File: config.mk
export PLATFORM = asap7
export DESIGN_NAME = cr_register_file
export DESIGN_NICKNAME = d
export VERILOG_FILES = /design/src/rtl/cr_register_file_pkg.sv /design/src/rtl/cr_register_file_slot.sv /design/src/rtl/cr_register_file.sv
export SDC_FILE = /design/constraint.sdc
export NUM_CORES = 1
export LEC_CHECK = 0
export BUFFER_PORTS_ARGS = -buffer_cell BUFx2_ASAP7_75t_R
export CAP_MARGIN = 40
export CORE_ASPECT_RATIO = 0.9
export CORE_MARGIN = 1
export CORE_UTILIZATION = 52
export CORNER = BC
export DETAILED_ROUTE_END_ITERATION = 10
export PLACE_DENSITY_LB_ADDON = 0.1
export SLEW_MARGIN = 10
export SYNTH_ARGS = -nofsm -noshare
export SYNTH_HDL_FRONTEND = slang
export SYNTH_SLANG_ARGS = --single-unit
export TNS_END_PERCENT = 20
File: constraint.sdc
# times in ps, capacitances in fF
create_clock -name clk -period 815 [get_ports clk]
set_input_delay 0 -clock clk [delete_from_list [all_inputs] [get_ports clk]]
set_output_delay 0 -clock clk [all_outputs]
set_load 0.5 [all_outputs]
File: src/rtl/cr_register_file_pkg.sv
// ============================================================================
// Package : cr_register_file_pkg
// Purpose : Shared condition-register types and constants for the CR rename
//           register file and its per-field slots.
// Contents: CR_FIELDS   - number of 4-bit CR fields
//           CR_FIELD_W  - width of one CR field
//           cr_field_t  - one CR field, bit 0 is the MSB (big-endian numbering)
//           popcount8   - number of set bits in an 8-bit vector
// Revision: 1.0 - initial release
// ============================================================================
`default_nettype none

package cr_register_file_pkg;

  localparam int CR_FIELDS  = 8;
  localparam int CR_FIELD_W = 4;

  typedef logic [0:3] cr_field_t;

  function automatic logic [3:0] popcount8(input logic [0:7] v);
    logic [3:0] n;
    n = '0;
    for (int i = 0; i < 8; i++) begin
      n = n + {3'b000, v[i]};
    end
    return n;
  endfunction

endpackage

`default_nettype wire

File: src/rtl/cr_register_file_slot.sv
// ============================================================================
// Module  : cr_field_slot
// Purpose : One CR field of the rename register file. Holds the field value,
//           its busy bit and the producer tag, performs the write-back tag
//           compare and flags write-backs that are rejected.
// Ports   : clk, rst          - clock, synchronous active-high reset
//           alloc_i           - this field is claimed by dispatch this cycle
//           alloc_rs_id_i     - producer ID for the claim
//           flush_i           - clear busy (tag and value retained)
//           wb_wr_i           - qualified write-back write to this field
//           wb_rs_id_i        - producer ID carried by the write-back
//           wb_data_i         - write-back field data
//           value_o/busy_o/tag_o - field state for dispatch
//           reject_o          - write-back to this field was dropped
// Config  : CR_BYPASS_EN - value_o/busy_o show a committing write-back in
//           the same cycle; registered state is unaffected.
// Revision: 1.0 - initial release
// ============================================================================
`default_nettype none

module cr_field_slot
  import cr_register_file_pkg::*;
#(
  parameter int RS_ID_WIDTH = 5
) (
  input  logic                   clk,
  input  logic                   rst,
  input  logic                   alloc_i,
  input  logic [RS_ID_WIDTH-1:0] alloc_rs_id_i,
  input  logic                   flush_i,
  input  logic                   wb_wr_i,
  input  logic [RS_ID_WIDTH-1:0] wb_rs_id_i,
  input  cr_field_t              wb_data_i,
  output cr_field_t              value_o,
  output logic                   busy_o,
  output logic [RS_ID_WIDTH-1:0] tag_o,
  output logic                   reject_o
);

  cr_field_t              value_q, value_d;
  logic                   busy_q,  busy_d;
  logic [RS_ID_WIDTH-1:0] tag_q,   tag_d;
  logic                   commit;

  // Compare uses the pre-flush busy/tag, so a write-back racing a flush
  // can still land.
  assign commit   = wb_wr_i & busy_q & (wb_rs_id_i == tag_q);
  assign reject_o = wb_wr_i & ~commit;

  always_comb begin
    value_d = value_q;
    busy_d  = busy_q;
    tag_d   = tag_q;
    if (commit) begin
      value_d = wb_data_i;
      busy_d  = 1'b0;
    end
    if (flush_i) begin
      busy_d = 1'b0;
    end
    // A same-cycle claim is ordered after commit and flush.
    if (alloc_i) begin
      busy_d = 1'b1;
      tag_d  = alloc_rs_id_i;
    end
  end

  always_ff @(posedge clk) begin
    if (rst) begin
      value_q <= '0;
      busy_q  <= 1'b0;
      tag_q   <= '0;
    end else begin
      value_q <= value_d;
      busy_q  <= busy_d;
      tag_q   <= tag_d;
    end
  end

`ifdef CR_BYPASS_EN
  logic show_commit;
  // Reset dominates, so nothing is forwarded while it is asserted.
  assign show_commit = commit & ~rst;
  assign value_o     = show_commit ? wb_data_i : value_q;
  assign busy_o      = show_commit ? alloc_i   : busy_q;
`else
  assign value_o = value_q;
  assign busy_o  = busy_q;
`endif
  assign tag_o = tag_q;

endmodule

`default_nettype wire

File: src/rtl/cr_register_file.sv
// ============================================================================
// Module  : cr_register_file
// Purpose : Architected condition register (8 x 4-bit fields) with per-field
//           rename tags. Dispatch tags fields with the producing RS ID; a
//           write-back commits a field only when its RS ID matches the tag.
//           Rejected field writes are counted in a saturating counter.
// Ports   : clk, rst (sync, active-high)
//           alloc_valid/alloc_enable/alloc_rs_id - dispatch claims
//           flush                                 - clear all busy bits
//           wb_valid/wb_rs_id/wb_enable/wb_result - arbiter CR write-back
//           cr_value/cr_busy/cr_tag               - field state out
//           stale_drop_cnt                        - rejected write count
// Config  : CR_BYPASS_EN - forward committing write-back data to cr_value
//           and cr_busy in the same cycle.
// Revision: 1.0 - initial release
// ============================================================================
`default_nettype none

module cr_register_file
  import cr_register_file_pkg::*;
#(
  parameter int RS_ID_WIDTH = 5,
  parameter int DROP_CNT_W  = 16
) (
  input  logic                        clk,
  input  logic                        rst,
  input  logic                        alloc_valid,
  input  logic [0:7]                  alloc_enable,
  input  logic [RS_ID_WIDTH-1:0]      alloc_rs_id,
  input  logic                        flush,
  input  logic                        wb_valid,
  input  logic [0:7][RS_ID_WIDTH-1:0] wb_rs_id,
  input  logic [0:7]                  wb_enable,
  input  logic [0:31]                 wb_result,
  output logic [0:31]                 cr_value,
  output logic [0:7]                  cr_busy,
  output logic [0:7][RS_ID_WIDTH-1:0] cr_tag,
  output logic [DROP_CNT_W-1:0]       stale_drop_cnt
);

  logic [0:7]            reject;
  logic [3:0]            reject_cnt;
  logic [DROP_CNT_W:0]   drop_sum;
  logic [DROP_CNT_W-1:0] drop_cnt_q, drop_cnt_d;

  for (genvar i = 0; i < CR_FIELDS; i++) begin : g_slot
    cr_field_slot #(
      .RS_ID_WIDTH(RS_ID_WIDTH)
    ) u_slot (
      .clk          (clk),
      .rst          (rst),
      .alloc_i      (alloc_valid & alloc_enable[i]),
      .alloc_rs_id_i(alloc_rs_id),
      .flush_i      (flush),
      .wb_wr_i      (wb_valid & wb_enable[i]),
      .wb_rs_id_i   (wb_rs_id[i]),
      .wb_data_i    (wb_result[CR_FIELD_W*i +: CR_FIELD_W]),
      .value_o      (cr_value[CR_FIELD_W*i +: CR_FIELD_W]),
      .busy_o       (cr_busy[i]),
      .tag_o        (cr_tag[i]),
      .reject_o     (reject[i])
    );
  end

  // One extra bit of headroom: its carry-out means the counter would wrap.
  assign reject_cnt = popcount8(reject);
  assign drop_sum   = {1'b0, drop_cnt_q} + {{(DROP_CNT_W-3){1'b0}}, reject_cnt};

  always_comb begin
    drop_cnt_d = drop_sum[DROP_CNT_W-1:0];
    if (drop_sum[DROP_CNT_W]) begin
      drop_cnt_d = '1;
    end
  end

  always_ff @(posedge clk) begin
    if (rst) begin
      drop_cnt_q <= '0;
    end else begin
      drop_cnt_q <= drop_cnt_d;
    end
  end

  assign stale_drop_cnt = drop_cnt_q;

endmodule

`default_nettype wire

==> Word level (Yosys, flattened, before mapping) <==
Cells that the tools add are included.
{ "totals": {"wordCells": 122, "input_bits": 98, "register_bits": 96, "out_inout_bits": 96} }
{ "classes": {"addsub": 8, "bitwise": 48, "mux": 25, "reduce_logical": 8, "n_eq_ne": 8} }
{ "ops": {"columns": ["operator", "count"], "rows": [
  ["bitwise AND 1 bit", 40],
  ["== test 5 bit", 8],
  ["2-to-1 mux 1 bit", 24],
  ["nonzero test 3 bit", 8],
  ["adder 16 x 4 -> 17 bit", 1],
  ["adder 4 x 1 -> 4 bit", 4],
  ["2-to-1 mux 16 bit", 1],
  ["inverter 1 bit", 8],
  ["adder 3 x 1 -> 4 bit", 1],
  ["adder 2 x 1 -> 3 bit", 1],
  ["adder 1 x 1 -> 2 bit", 1]
]} }

==> Depth between registers and ports, before layout <==
Gate-level depths: netlist of the first run.
{ "depth": {"word_depth": 14, "ltp_mapped": 20, "ltp_nobuf": 19} }

==> By module <==
Synthesis of the first run repeated with hierarchy kept, for this count alone.
{ "unflattened": {"hier_cells": 594, "area_unflattened_um2": 74.854} }
{ "by_module_without_submodules": {"columns": ["module", "cells_each", "area_each_um2", "seq_area_each_um2", "instances"], "rows": [
  ["cr_field_slot", 56, 7.144, 2.916, 8],
  ["cr_register_file", 146, 17.700, 4.666, 1]
]} }

==> Worst setup path after synthesis of the first run <==
No wires, ideal clock.
{ "synth_path": {"path_type": "flip-flop to flip-flop", "start": "register g_slot[0].u_slot.tag_q[4]", "end": "register drop_cnt_q[4], in the netlist stale_drop_cnt[4]", "setup_ps": 15.0, "stages_incl_launch_ff": 21, "period_less_slack_ps": 591.0, "slack_ps": 224.0, "t_arrival_ps": 576.0, "path_cell_list": "DFFHQNx1 -> OA211x2 -> INVx1 -> OR4x1 -> OR3x1 -> AND3x1 -> INVx1 -> FAx1 -> FAx1 -> INVx1 -> FAx1 -> FAx1 -> INVx1 -> FAx1 -> INVx1 -> OA21x2 -> OR4x1 -> NOR3x1 -> BUFx2 -> OR4x1 -> AND2x2"} }
{ "synth_via": {"elab_chain_len": 13} }
{ "synth_rtl": {"columns": ["element", "line_no", "source"], "rows": [
  ["start: declaration", "cr_register_file_slot.sv:42", "logic [RS_ID_WIDTH-1:0] tag_q, tag_d;"],
  ["start signal: assignment", "cr_register_file_slot.sv:76", "tag_q <= tag_d;"],
  ["== test 5 bit", "cr_register_file_slot.sv:47", "assign commit = wb_wr_i & busy_q & (wb_rs_id_i == tag_q);"],
  ["bitwise AND 1 bit", "cr_register_file_slot.sv:47", null],
  ["inverter 1 bit", "cr_register_file_slot.sv:48", "assign reject_o = wb_wr_i & ~commit;"],
  ["bitwise AND 1 bit", "cr_register_file_slot.sv:48", null],
  ["adder 1 x 1 -> 2 bit", "cr_register_file_pkg.sv:24", "n = n + {3'b000, v[i]};"],
  ["adder 2 x 1 -> 3 bit", "cr_register_file_pkg.sv:24", null],
  ["adder 3 x 1 -> 4 bit", "cr_register_file_pkg.sv:24", null],
  ["adder 4 x 1 -> 4 bit (4 in a row)", "cr_register_file_pkg.sv:24", null],
  ["adder 16 x 4 -> 17 bit", "cr_register_file.sv:67", "assign drop_sum = {1'b0, drop_cnt_q} + {{(DROP_CNT_W-3){1'b0}}, reject_cnt};"],
  ["2-to-1 mux 16 bit", "cr_register_file.sv:71", "if (drop_sum[DROP_CNT_W]) begin"],
  ["end signal: assignment", "cr_register_file.sv:80", "drop_cnt_q <= drop_cnt_d;"],
  ["end: declaration", "cr_register_file.sv:44", "logic [DROP_CNT_W-1:0] drop_cnt_q, drop_cnt_d;"]
]} }
Every way passes these cells.
A chain may end at the register's enable or synchronous reset.

==> Worst setup path after layout of the first run <==
{ "layout_path": {"start": "register g_slot[0].u_slot.tag_q[4]", "end": "register drop_cnt_q[9], in the netlist stale_drop_cnt[9]"} }
Same word-level chain as after synthesis.

==> results of run 1 <==
-- worst register-to-register path: stages, from the launching register on --
cell and delay [ps]:
DFFHQNx1 48, OA211x2 24, INVx1 6, OR4x1 22
OR3x1 31, AND3x1 18, INVx1 10, FAx1 71
FAx1 90, INVx1 16, FAx1 80, FAx1 47
INVx1 24, FAx1 33, INVx1 19, OA21x2 22
OR4x1 40, NOR3x1 40, OR5x1 29, AND4x1 21
-- cell usage after synthesis --
library cell and number:
AO21x1 11, BUFx3 3, MAJx2 1, AOI21x1 6
NOR2x1 1, NAND2x1 79, BUFx2 25, OAI21x1 2
AO32x1 7, AND2x2 10, DFFHQNx1 96, OAI22x1 1
AND5x1 1, FAx1 5, XNOR2x2 11, OR2x2 18
AO22x1 3, OR3x1 10, OA211x2 79, AND3x1 11
OA21x2 12, INVx1 112, NOR3x1 2, OR5x1 5
AND4x1 16, OR4x1 7, INVx2 2, XOR2x2 37
-- cell usage in the layout (no fill, tap or decap) --
| cell | instances |
|---|---|
| BUFx2 | 316 |
| INVx1 | 111 |
| DFFHQNx1 | 96 |
| NAND2x1 | 79 |
| OA211x2 | 79 |
| XOR2x2 | 37 |
| OR2x2 | 18 |
| AND4x1 | 16 |
| OA21x2 | 12 |
| AND3x1 | 11 |
| XNOR2x2 | 11 |
| AO21x1 | 11 |
| OR3x1 | 10 |
| AND2x2 | 10 |
| BUFx4 | 9 |
| OR4x1 | 7 |
| AO32x1 | 7 |
| AOI21x1 | 6 |
| OR5x1 | 5 |
| FAx1 | 5 |
| INVx2 | 3 |
| AO22x1 | 3 |
| NOR3x1 | 2 |
| OAI21x1 | 2 |
| BUFx12 | 2 |
| OAI22x1 | 1 |
| MAJx2 | 1 |
| NOR2x1 | 1 |
| AND5x1 | 1 |
| INVx3 | 1 |
| BUFx4f | 1 |
| BUFx24 | 1 |
| INVx5 | 1 |
| BUFx16f | 1 |
-- power by group through the flow --
stage                     Combinational (µW)  Clock [µW]  Sequential (µW)
final                                    143         127              203
after global routing                     150         132              204
after CTS                                143         128              203
after detailed placement                 129           0              210
after global placement                   128           0              210
after floorplan                          104           0              206
-- cells by family after synthesis --
logic type                 count (synthesis)
buffers and inverters                    142
DFF                                       96
and+or+nand+nor                          160
xor gates and xnor gates                  48
adders and majority gates                  6
AOI/OAI and AO/OA                        121
-- metal layers --
| layer | vias to the layer above | track usage (%) |
|---|---|---|
| M3 | 427 | 22.31 |
| M1 | 2474 | - |
| M7 | - | 0 |
| M2 | 3239 | 23.48 |
| M5 | 2 | 5.634 |
| M4 | 127 | 5.135 |
| M6 | 0 | 0 |
-- timing repair --
item                      in CTS  in global routing
setup buffers                  0                  0
hold buffers                 122                  0
hold endpoints to repair      82                  0
-- path summary, 6_finish.rpt --
kind	cells past startpoint	from	slack (ps)	end
worst max-delay path	19	g_slot[0].u_slot.tag_o[4]	117	stale_drop_cnt[9]
worst min-delay path	4	alloc_rs_id[4]	3	g_slot[6].u_slot.tag_o[4]
worst max register to register	19	g_slot[0].u_slot.tag_o[4]	117	stale_drop_cnt[9]
worst min register to register	1	stale_drop_cnt[15]	44	stale_drop_cnt[15]
-- state kept, by name, summed over array words and instances, names as in the netlist --
| name | count |
|---|---|
| stale_drop_cnt | 16 |
| g_slot.u_slot.busy_o | 8 |
| g_slot.u_slot.value_o | 32 |
| g_slot.u_slot.tag_o | 40 |
-- area by class of cell --
| type | count | area [µm²] | share of cell area (%) |
|---|---|---|---|
| repair buffers | 316 | 23.28 | 23.74 |
| inverters | 114 | 5.030 | 5.129 |
| multi-input cells | 335 | 37.19 | 37.92 |
| well taps | 82 | 2.391 | 2.438 |
| flip-flops and latches | 96 | 27.99 | 28.54 |
| clock buffers | 14 | 2.012 | 2.051 |
| clock inverters | 2 | 0.1750 | 0.1784 |
-- through the flow --
step                      instances  utilization, %  area [µm²]  setup WS, ps
after floorplan                 573               -       72.29         224.0
after global placement          820           63.32       86.68         135.7
after detailed placement        821           63.55       87.00         119.0
after CTS                       959           71.65       98.08         118.5
after global routing            959           71.65       98.08         82.65
final                           959           71.65       98.08         116.6
==> metrics.md, run 1 <==
| Metric | Value |
|---|---|
| Status | complete, no violations |
| Max-Cap Viols | 0 |
| Syn-to-layout area delta | 35.68% |
| Simple-gate share of the synthesized area | between 20% and 30% |
| Hold WS | ~2.7 ps |
| Largest family of logic cells by synthesized area | simple AND/OR/NAND/NOR gates |
| Relative slew slack | 56.95% |
| CTS tree | built |
| Leak | between 0.06 and 0.07 µW |
| DRT M2 WL | 635 µm |
| CTS H-tree depth | 3 |
| Power Total | 473.4 µW |
| Switching Share | 28.38% |
| Post-synth top area share | 38.73% |
| Final Slew Violations | 0 |
| Fmax | 1432 MHz |
| Worst-Margin Slew | 137.8 ps |
| CP max stage cell | FAx1 |
| Critical path endpoint category | flip-flop |
| Net count, final | 975 |
| Syn nets | 676 |
| IO buf count | 193 |
| DR iter-0 viols | about 120 |
| Critical path buffers and inverters | 5 |
| Routed vias/inst | 6.537 |
| Starting Density | 52.81% |
| Share of layout cells above drive strength 1 | ~57% |
| Synth Instances | 573 |
| Routed WL per cell | 1.861 µm |
| Crit path cell chain | OA211x2 -> INVx1 -> OR4x1 -> OR3x1 -> AND3x1 -> INVx1 -> FAx1 -> FAx1 -> INVx1 -> FAx1 -> FAx1 -> INVx1 -> FAx1 -> INVx1 -> OA21x2 -> OR4x1 -> NOR3x1 -> OR5x1 -> AND4x1 |
| Mean Syn Cell Area | ~0.13 µm² |
| Num rows | just over 40 |
| Adder-cell area share of the yosys netlist | 1.593% |
| Xor and xnor area share after synthesis | between 10% and 20% |
| Worst path required time | ~860 ps |
| Core area | 136.9 µm² |
| CP startpoint kind | flip-flop |
| P_int | 339.0 µW |
| Synth warnings | 1 |
| Logic pwr share | 30.3% |
| Netlist cell types | 28 |
| Total number of vias | around 6300 |
| CP Max Fanout | 13 |
| Minimum clock period after layout | around 700 ps |
| Tot GR Track Use | 11.47% |
| Die area | 190.2 µm² |
| Crit-path max cell delay | 90 ps |
| Longest Clk Path Bufs | 2 |
| Die W | 14.43 µm |
| Root Driver | BUFx4 |
| DRT antenna net count | 0 |
| Clock share of power | 26.8% |
| Final wirelength | 1785 µm |
| Min-Delay Path Class | in2reg |
| Antenna cell count | 0 |
| Worst-skew pair later-pin latency | 50 ps |
| DRC Markers | 0 |
| Clock sinks | 96 |
| M4 WL | 200 µm |
| CP Class | reg2reg |
| Ranking of synthesized cells by area | DFFHQNx1 39%, OA211x2 13%, NAND2x1 9.6% |
| Vias in the first global route | roughly 6200 |
| Largest net degree at the start of global routing | 55 |
| Ports | 194 |
| Arrival @ worst endpoint | around 740 ps |
| CTS resizes | 0 |
| First-pass GRT wire length | 2864 µm |
| Setup-failing EPs final | 0 |
| Cell family with most CP delay | adder cells |
| Synth area leader | DFFHQNx1 |
| Die height | 13.19 µm |
| Maximum VDD drop | 2.170 mV |
| DPL Wire Length | 1274 µm |
| TNS Setup | 0 ps |
| Pwr/cell area | 4827 mW/mm² |
| Layout fillers | around 740 |
| CTS Buf Count | 9 |
| RSZ-0062 raised after global routing | no |
| M3 WL post-DR | slightly above 800 µm |
| Clock Skews | ~3.8 ps |
| Psw | approximately 130 µW |
| #FFs+latches synth | 96 |
| Register share of total power | 42.9% |
| Period utilisation layout | 85.70% |
| Total gr overflow | 0 |
| Post-synthesis sequential area ratio | approximately two fifths |
| Complex-gate fraction of the synthesized area | 18.94% |
| Cell Area, Synth | 72.29 µm² |
| Clock-pin slew of the registers on the worst-case setup and hold paths | approximately 22 ps |
| Final GP Congestion | 0.5621 |
| DR pass1 iterations | 4 |
| Final hold vios | 0 |
Power figures use the tool's default switching activity.
==> inputs of run 2 (changes only) <==
--- a/config.mk
+++ b/config.mk
@@ -5,7 +5,8 @@
 export SDC_FILE = /design/constraint.sdc
 export NUM_CORES = 1
 export LEC_CHECK = 0
-export BUFFER_PORTS_ARGS = -buffer_cell BUFx2_ASAP7_75t_R
+export ABC_AREA = 0
+export BUFFER_PORTS_ARGS = -buffer_cell BUFx3_ASAP7_75t_R
 export CAP_MARGIN = 40
 export CORE_ASPECT_RATIO = 0.9
 export CORE_MARGIN = 1
==> metrics.md, run 2 (synthesized netlist as in run 1, its figures left out) <==
| Metric | Value |
|---|---|
| Most common cell after layout, fill and taps aside | BUFx3 |
| CP Max Fanout | 13 |
| Share of layout cells above drive strength 1 | 57.69% |
| Vias in the first global route | 6239 |
| Longest Clk Path Bufs | 2 |
| Power Total | 509.3 µW |
| Starting Density | between 50% and 60% |
| Syn-to-layout area delta | 41.15% |
| First-pass GRT wire length | 2940 µm |
| DPL Wire Length | 1294 µm |
| CTS resizes | 0 |
| Tot GR Track Use | 11.83% |
| Critical path endpoint category | flip-flop |
| Fmax | 1434 MHz |
| Hold WS | 1.498 ps |
| Most frequent cells in the layout | 193 x BUFx3, 129 x BUFx2, 111 x INVx1 |
| Minimum clock period after layout | 697.3 ps |
| Final GP Congestion | ~0.56 |
| Total gr overflow | 0 |
| Die area | 190.2 µm² |
| CP Class | reg2reg |
| DR iter-0 viols | 100 |
| Net count, final | between 900 and 1000 |
| DR pass1 iterations | 3 |
| CTS H-tree depth | 3 |
| TNS Setup | 0 ps |
| Routed vias/inst | 6.472 |
| Max-Cap Viols | 0 |
| Largest net degree at the start of global routing | 51 |
| Reg2Reg Setup Slack | 118 ps |
| Routed WL per cell | around 1.9 µm |
| Leak | 0.07057 µW |
| Period utilisation layout | ~86% |
| Layout fillers | between 700 and 800 |
| Setup-failing EPs final | 0 |
| Die W | around 14 µm |
| Final Slew Violations | 0 |
| Pre-CTS WS | 120.9 ps |
| Largest register FFs | 40 |
| RSZ-0062 raised after global routing | no |
| Antenna cell count | 0 |
| CP startpoint kind | flip-flop |
| Clock-pin slew of the registers on the worst-case setup and hold paths | 22 ps |
| Pwr/cell area | roughly 5000 mW/mm² |
| Die height | between 10 and 15 µm |
| CTS tree | built |
| IO buf count | 193 |
| Status | complete, no violations |
| Clock sinks | 96 |
| Min-Delay Path Class | in2reg |
| Core area | about 140 µm² |
| Root Driver | BUFx4 |
| Arrival @ worst endpoint | ~740 ps |
| Worst-skew pair later-pin latency | 51 ps |
| Worst path required time | 856 ps |
| Num rows | 41 |
| # Post-CTS Setup Buffers | 0 |
| Final wirelength | 1830 µm |
| Final WS setup | 117.7 ps |
| Final hold vios | 0 |
| Worst-Margin Slew | around 140 ps |
| DRC Markers | 0 |
| DRT antenna net count | 0 |
| Relative slew slack | around 58% |
| Clock Skews | ~3.6 ps |
| Total number of vias | ~6300 |
| CTS Buf Count | 9 |
| Ports | 194 |
| Maximum VDD drop | 2.328 mV |
| Post-cts hold buffer count | 129 |
| Fin util | 74.53% |
-- run 2: cell count changes in the layout (fill, tap and decap cells not counted) --
cell    previous run  this run
BUFx3              0       193
BUFx2            316       129
BUFx24             1         3
BUFx4f             1         3
BUFx12             2         1
INVx3              1         0
INVx5              1         0
-- run 2: where the power goes --
part | internal (µW) | total [µW] | switching (µW)
combinational | 91.1 | 151 | 60.1
sequential | 190 | 203 | 13.2
clock | 92.1 | 155 | 62.5
-- run 2: area by class of cell --
class / count / area [µm²] / share of cell area, %
timing repair buffer: 323 / 26.61 / 26.08
sequential: 96 / 27.99 / 27.44
clock buffer: 16 / 2.814 / 2.758
tap: 82 / 2.391 / 2.344
inverter: 114 / 5.030 / 4.930
multi-input combinational: 335 / 37.19 / 36.45
-- run 2: path summary, 6_finish.rpt --
check | start | to | cells past startpoint
max | g_slot[0].u_slot.tag_o[4] | stale_drop_cnt[9] | 19
min | alloc_enable[5] | g_slot[5].u_slot.tag_o[1] | 4
max reg2reg | g_slot[0].u_slot.tag_o[4] | stale_drop_cnt[9] | 19
min reg2reg | stale_drop_cnt[12] | stale_drop_cnt[12] | 2
-- run 2: worst max-delay path: stages (launching register included) --
cell and delay [ps]:
DFFHQNx1 48, OA211x2 24, INVx1 6, OR4x1 22
OR3x1 32, AND3x1 18, INVx1 10, FAx1 70
FAx1 89, INVx1 15, FAx1 78, FAx1 47
INVx1 23, FAx1 33, INVx1 19, OA21x2 22
OR4x1 41, NOR3x1 40, OR5x1 27, AND4x1 21
-- run 2: per-layer routing --
layer / GRT usage (%) / wire length, µm / share of wire, %
M5: 4.520 / 105 / 5.7
M7: 0 / 0 / 0
M2: 25.12 / 665 / 36
M4: 5.404 / 192 / 10
M3: 23.15 / 867 / 47
M6: 0 / 0 / 0
-- run 2: through the flow --
stage	instance area, µm²	instances
detailed placement	89.81	821
floorplan	72.29	573
global route	102.0	966
finish	102.0	966
CTS	102.0	966
global placement	89.49	820
==> inputs of run 3 (changes only) <==
--- a/config.mk
+++ b/config.mk
@@ -5,12 +5,12 @@
 export SDC_FILE = /design/constraint.sdc
 export NUM_CORES = 1
 export LEC_CHECK = 0
-export ABC_AREA = 0
+export ABC_AREA = 1
 export BUFFER_PORTS_ARGS = -buffer_cell BUFx3_ASAP7_75t_R
 export CAP_MARGIN = 40
 export CORE_ASPECT_RATIO = 0.9
 export CORE_MARGIN = 1
-export CORE_UTILIZATION = 52
+export CORE_UTILIZATION = 53
 export CORNER = BC
 export DETAILED_ROUTE_END_ITERATION = 10
 export PLACE_DENSITY_LB_ADDON = 0.1
==> metrics.md, run 3 <==
| Metric | Value |
|---|---|
| Synth area leader | DFFHQNx1 |
| Pwr/cell area | 4349 mW/mm² |
| Origin of the critical flop-to-flop path | g_slot[2].u_slot.tag_o[1] |
| Top-count cell post-synth | INVx1 |
| Vias in the first global route | 6571 |
| Post-Place Cells | between 800 and 900 |
| Relative slew slack | 62.28% |
| DPL Wire Length | 1368 µm |
| Minimum clock period after layout | 549.1 ps |
| Antenna cell count | 0 |
| M4 WL | 203 µm |
| DR iter-0 viols | 149 |
| Register area | between 20 and 30 µm² |
| Syn-to-layout area delta | 39.70% |
| Die area | 196.9 µm² |
| Reg2Reg Setup Slack | 266 ps |
| M3 WL post-DR | approximately 980 µm |
| Ranking of synthesized cells by area | DFFHQNx1 37%, NAND2x1 8.2%, OA21x2 7.3% |
| Routed WL per cell | 1.907 µm |
| Clock Skews | 3.690 ps |
| Top cells by count, synth | 121 x INVx1, 96 x DFFHQNx1, 72 x NAND2x1 |
| # Post-CTS Setup Buffers | 0 |
| Crit path cell chain | XNOR2x2 -> OR5x1 -> NOR2x1 -> OR2x2 -> FAx1 -> FAx1 -> INVx1 -> FAx1 -> FAx1 -> INVx1 -> FAx1 -> NAND3x1 -> AOI21x1 -> NAND2x2 -> XOR2x1 -> AOI21x1 |
| Async S/R FF share, synth | 0% |
| Worst path required time | about 850 ps |
| Final GP Congestion | 0.5794 |
| Worst-Margin Slew | about 120 ps |
| CP startpoint kind | flip-flop |
| Top FF cell, synth | DFFHQNx1 |
| Num rows | 41 |
| Status | complete, no violations |
| Critical path origin | g_slot[2].u_slot.tag_o[1] |
| Most common cell after layout, fill and taps aside | BUFx3 |
| Final WS setup | between 200 and 300 ps |
| Hold Startpoint | alloc_enable[4] |
| Die W | 14.68 µm |
| Share of layout cells above drive strength 1 | 56.77% |
| Final hold vios | 0 |
| Most frequent cells in the layout | 194 x BUFx3, 162 x BUFx2, 121 x INVx1 |
| Final Slew Violations | 0 |
| Cell Area, Synth | approximately 77 µm² |
| Maximum VDD drop | about 1.8 mV |
| Core area | 139.9 µm² |
| Longest Clk Path Bufs | 2 |
| DRT antenna net count | 0 |
| R2R depth | 16 |
| Footprint of the multi-input gates | 40.56 µm² |
| Mean Syn Cell Area | roughly 0.12 µm² |
| CTS tree | built |
| CP max stage cell | FAx1 |
| Total number of vias | 6565 |
| Clock sinks | 96 |
| Fmax | 1821 MHz |
| Starting Density | between 50% and 60% |
| Final Cell Area | 107.1 µm² |
| RSZ-0062 raised after global routing | no |
| Synth warnings | 1 |
| Largest net degree at the start of global routing | 47 |
| Syn nets | 718 |
| Leak | 0.07300 µW |
| Pre-CTS WS | 265.8 ps |
| Post-synth top area share | 36.50% |
| CP Max Fanout | 10 |
| Hold EP | g_slot[4].u_slot.tag_o[3] |
| DR pass1 iterations | 4 |
| Max-Cap Viols | 0 |
| CTS resizes | 0 |
| Arrival @ worst endpoint | 587 ps |
| TNS Setup | 0 ps |
| Die height | 13.41 µm |
| CP most frequent cell | FAx1 |
| Worst-skew pair later-pin latency | ~50 ps |
| Synth Instances | 615 |
| Capturing point of the worst reg2reg path | stale_drop_cnt[12] |
| Largest register FFs | 40 |
| Netlist cell types | 35 |
| Post-synthesis sequential area ratio | 36.50% |
| Total gr overflow | 0 |
| Area after DPL | around 94 µm² |
| CTS Buf Count | 9 |
| Clock-pin slew of the registers on the worst-case setup and hold paths | 20 ps |
| Crit-path max cell delay | 74 ps |
| Period utilisation layout | 67.38% |
| Routed vias/inst | 6.343 |
| Final std cells w/o fill | 1035 |
| CTS H-tree depth | 3 |
| Setup-failing EPs final | 0 |
| Critical path endpoint category | flip-flop |
| DRC Markers | 0 |
| Min-Delay Path Class | in2reg |
| Hold Path Stages | 4 |
| Root Driver | BUFx4 |
| Layout fillers | 688 |
| First-pass GRT wire length | slightly above 3000 µm |
| IO buf count | 193 |
| Fin util | 76.59% |
| Net count, final | 1052 |
| Ports | ~190 |
| #FFs+latches synth | 96 |
| Tot GR Track Use | 12.29% |
| CP Class | reg2reg |
| DRT M2 WL | 662 µm |
| Final wirelength | 1974 µm |
## run 3: worst max-delay path by stage
| stage | end | slack [ps] | cells after the start |
|---|---|---|---|
| final | stale_drop_cnt[12] | 266 | 16 |
| after global routing | stale_drop_cnt[12] | 238 | 16 |
| after CTS | stale_drop_cnt[12] | 262 | 16 |
| after detailed placement | stale_drop_cnt[14] | 266 | 17 |
| after global placement | stale_drop_cnt[14] | 281 | 17 |
| after floorplan | stale_drop_cnt[8] | 328 | 16 |
## run 3: repair_timing
action                                  4_1_cts  5_1_grt
hold buffers                                160        1
endpoints found under the hold margin        88        2
endpoints found under the setup margin        0        0
## run 3: per-stage QoR
stage,power [µW],hold WS [ps]
floorplan,310.8,5.571
global placement,343.0,16.17
detailed placement,344.6,16.28
CTS,466.0,0.1345
global route,478.2,1.070
finish,465.9,1.787
## run 3: cell families after synthesis
family          Yosys count  share of synthesized area [%]
xor+xnor                 43                          9.068
fa+ha+maj                 5                          1.331
simple gates            173                          22.19
compound gates          140                          20.30
flops                    96                          36.50
buf+inv                 158                          10.61
## run 3: cell type report
class	count	share of cell area [%]
well taps	82	2.232
clock buffers	14	1.660
flip-flops and latches	96	26.13
inverters	126	5.253
multi-input cells	361	37.86
repair buffers	355	26.80
clock inverters	1	0.06805
## run 3: worst max-delay path: cells and delay by family (launching register included)
| family | cells | cell delay (ps) |
|---|---|---|
| AO/OA/AOI/OAI | 2 | 34 |
| XOR/XNOR | 2 | 48 |
| flip-flops | 1 | 47 |
| adder cells (fa/ha/maj) | 5 | 251 |
| buffers and inverters | 2 | 34 |
| AND/OR/NAND/NOR | 5 | 119 |
## run 3: metal layers
layer  vias to the layer above  share of wire (%)  track usage [%]
M7                           -                  0                0
M6                           0                  0                0
M5                           2                6.7            5.133
M4                         146                 10            4.978
M3                         423                 49            25.23
M2                        3397                 34            24.84
M1                        2597                  -                -
## run 3: power by group
group          total [µW]  switching, µW  internal (µW)  leakage [µW]
registers             202           12.2            190        0.0157
clock network         113           59.2           53.7       0.00149
logic                 151           68.0           83.1        0.0558
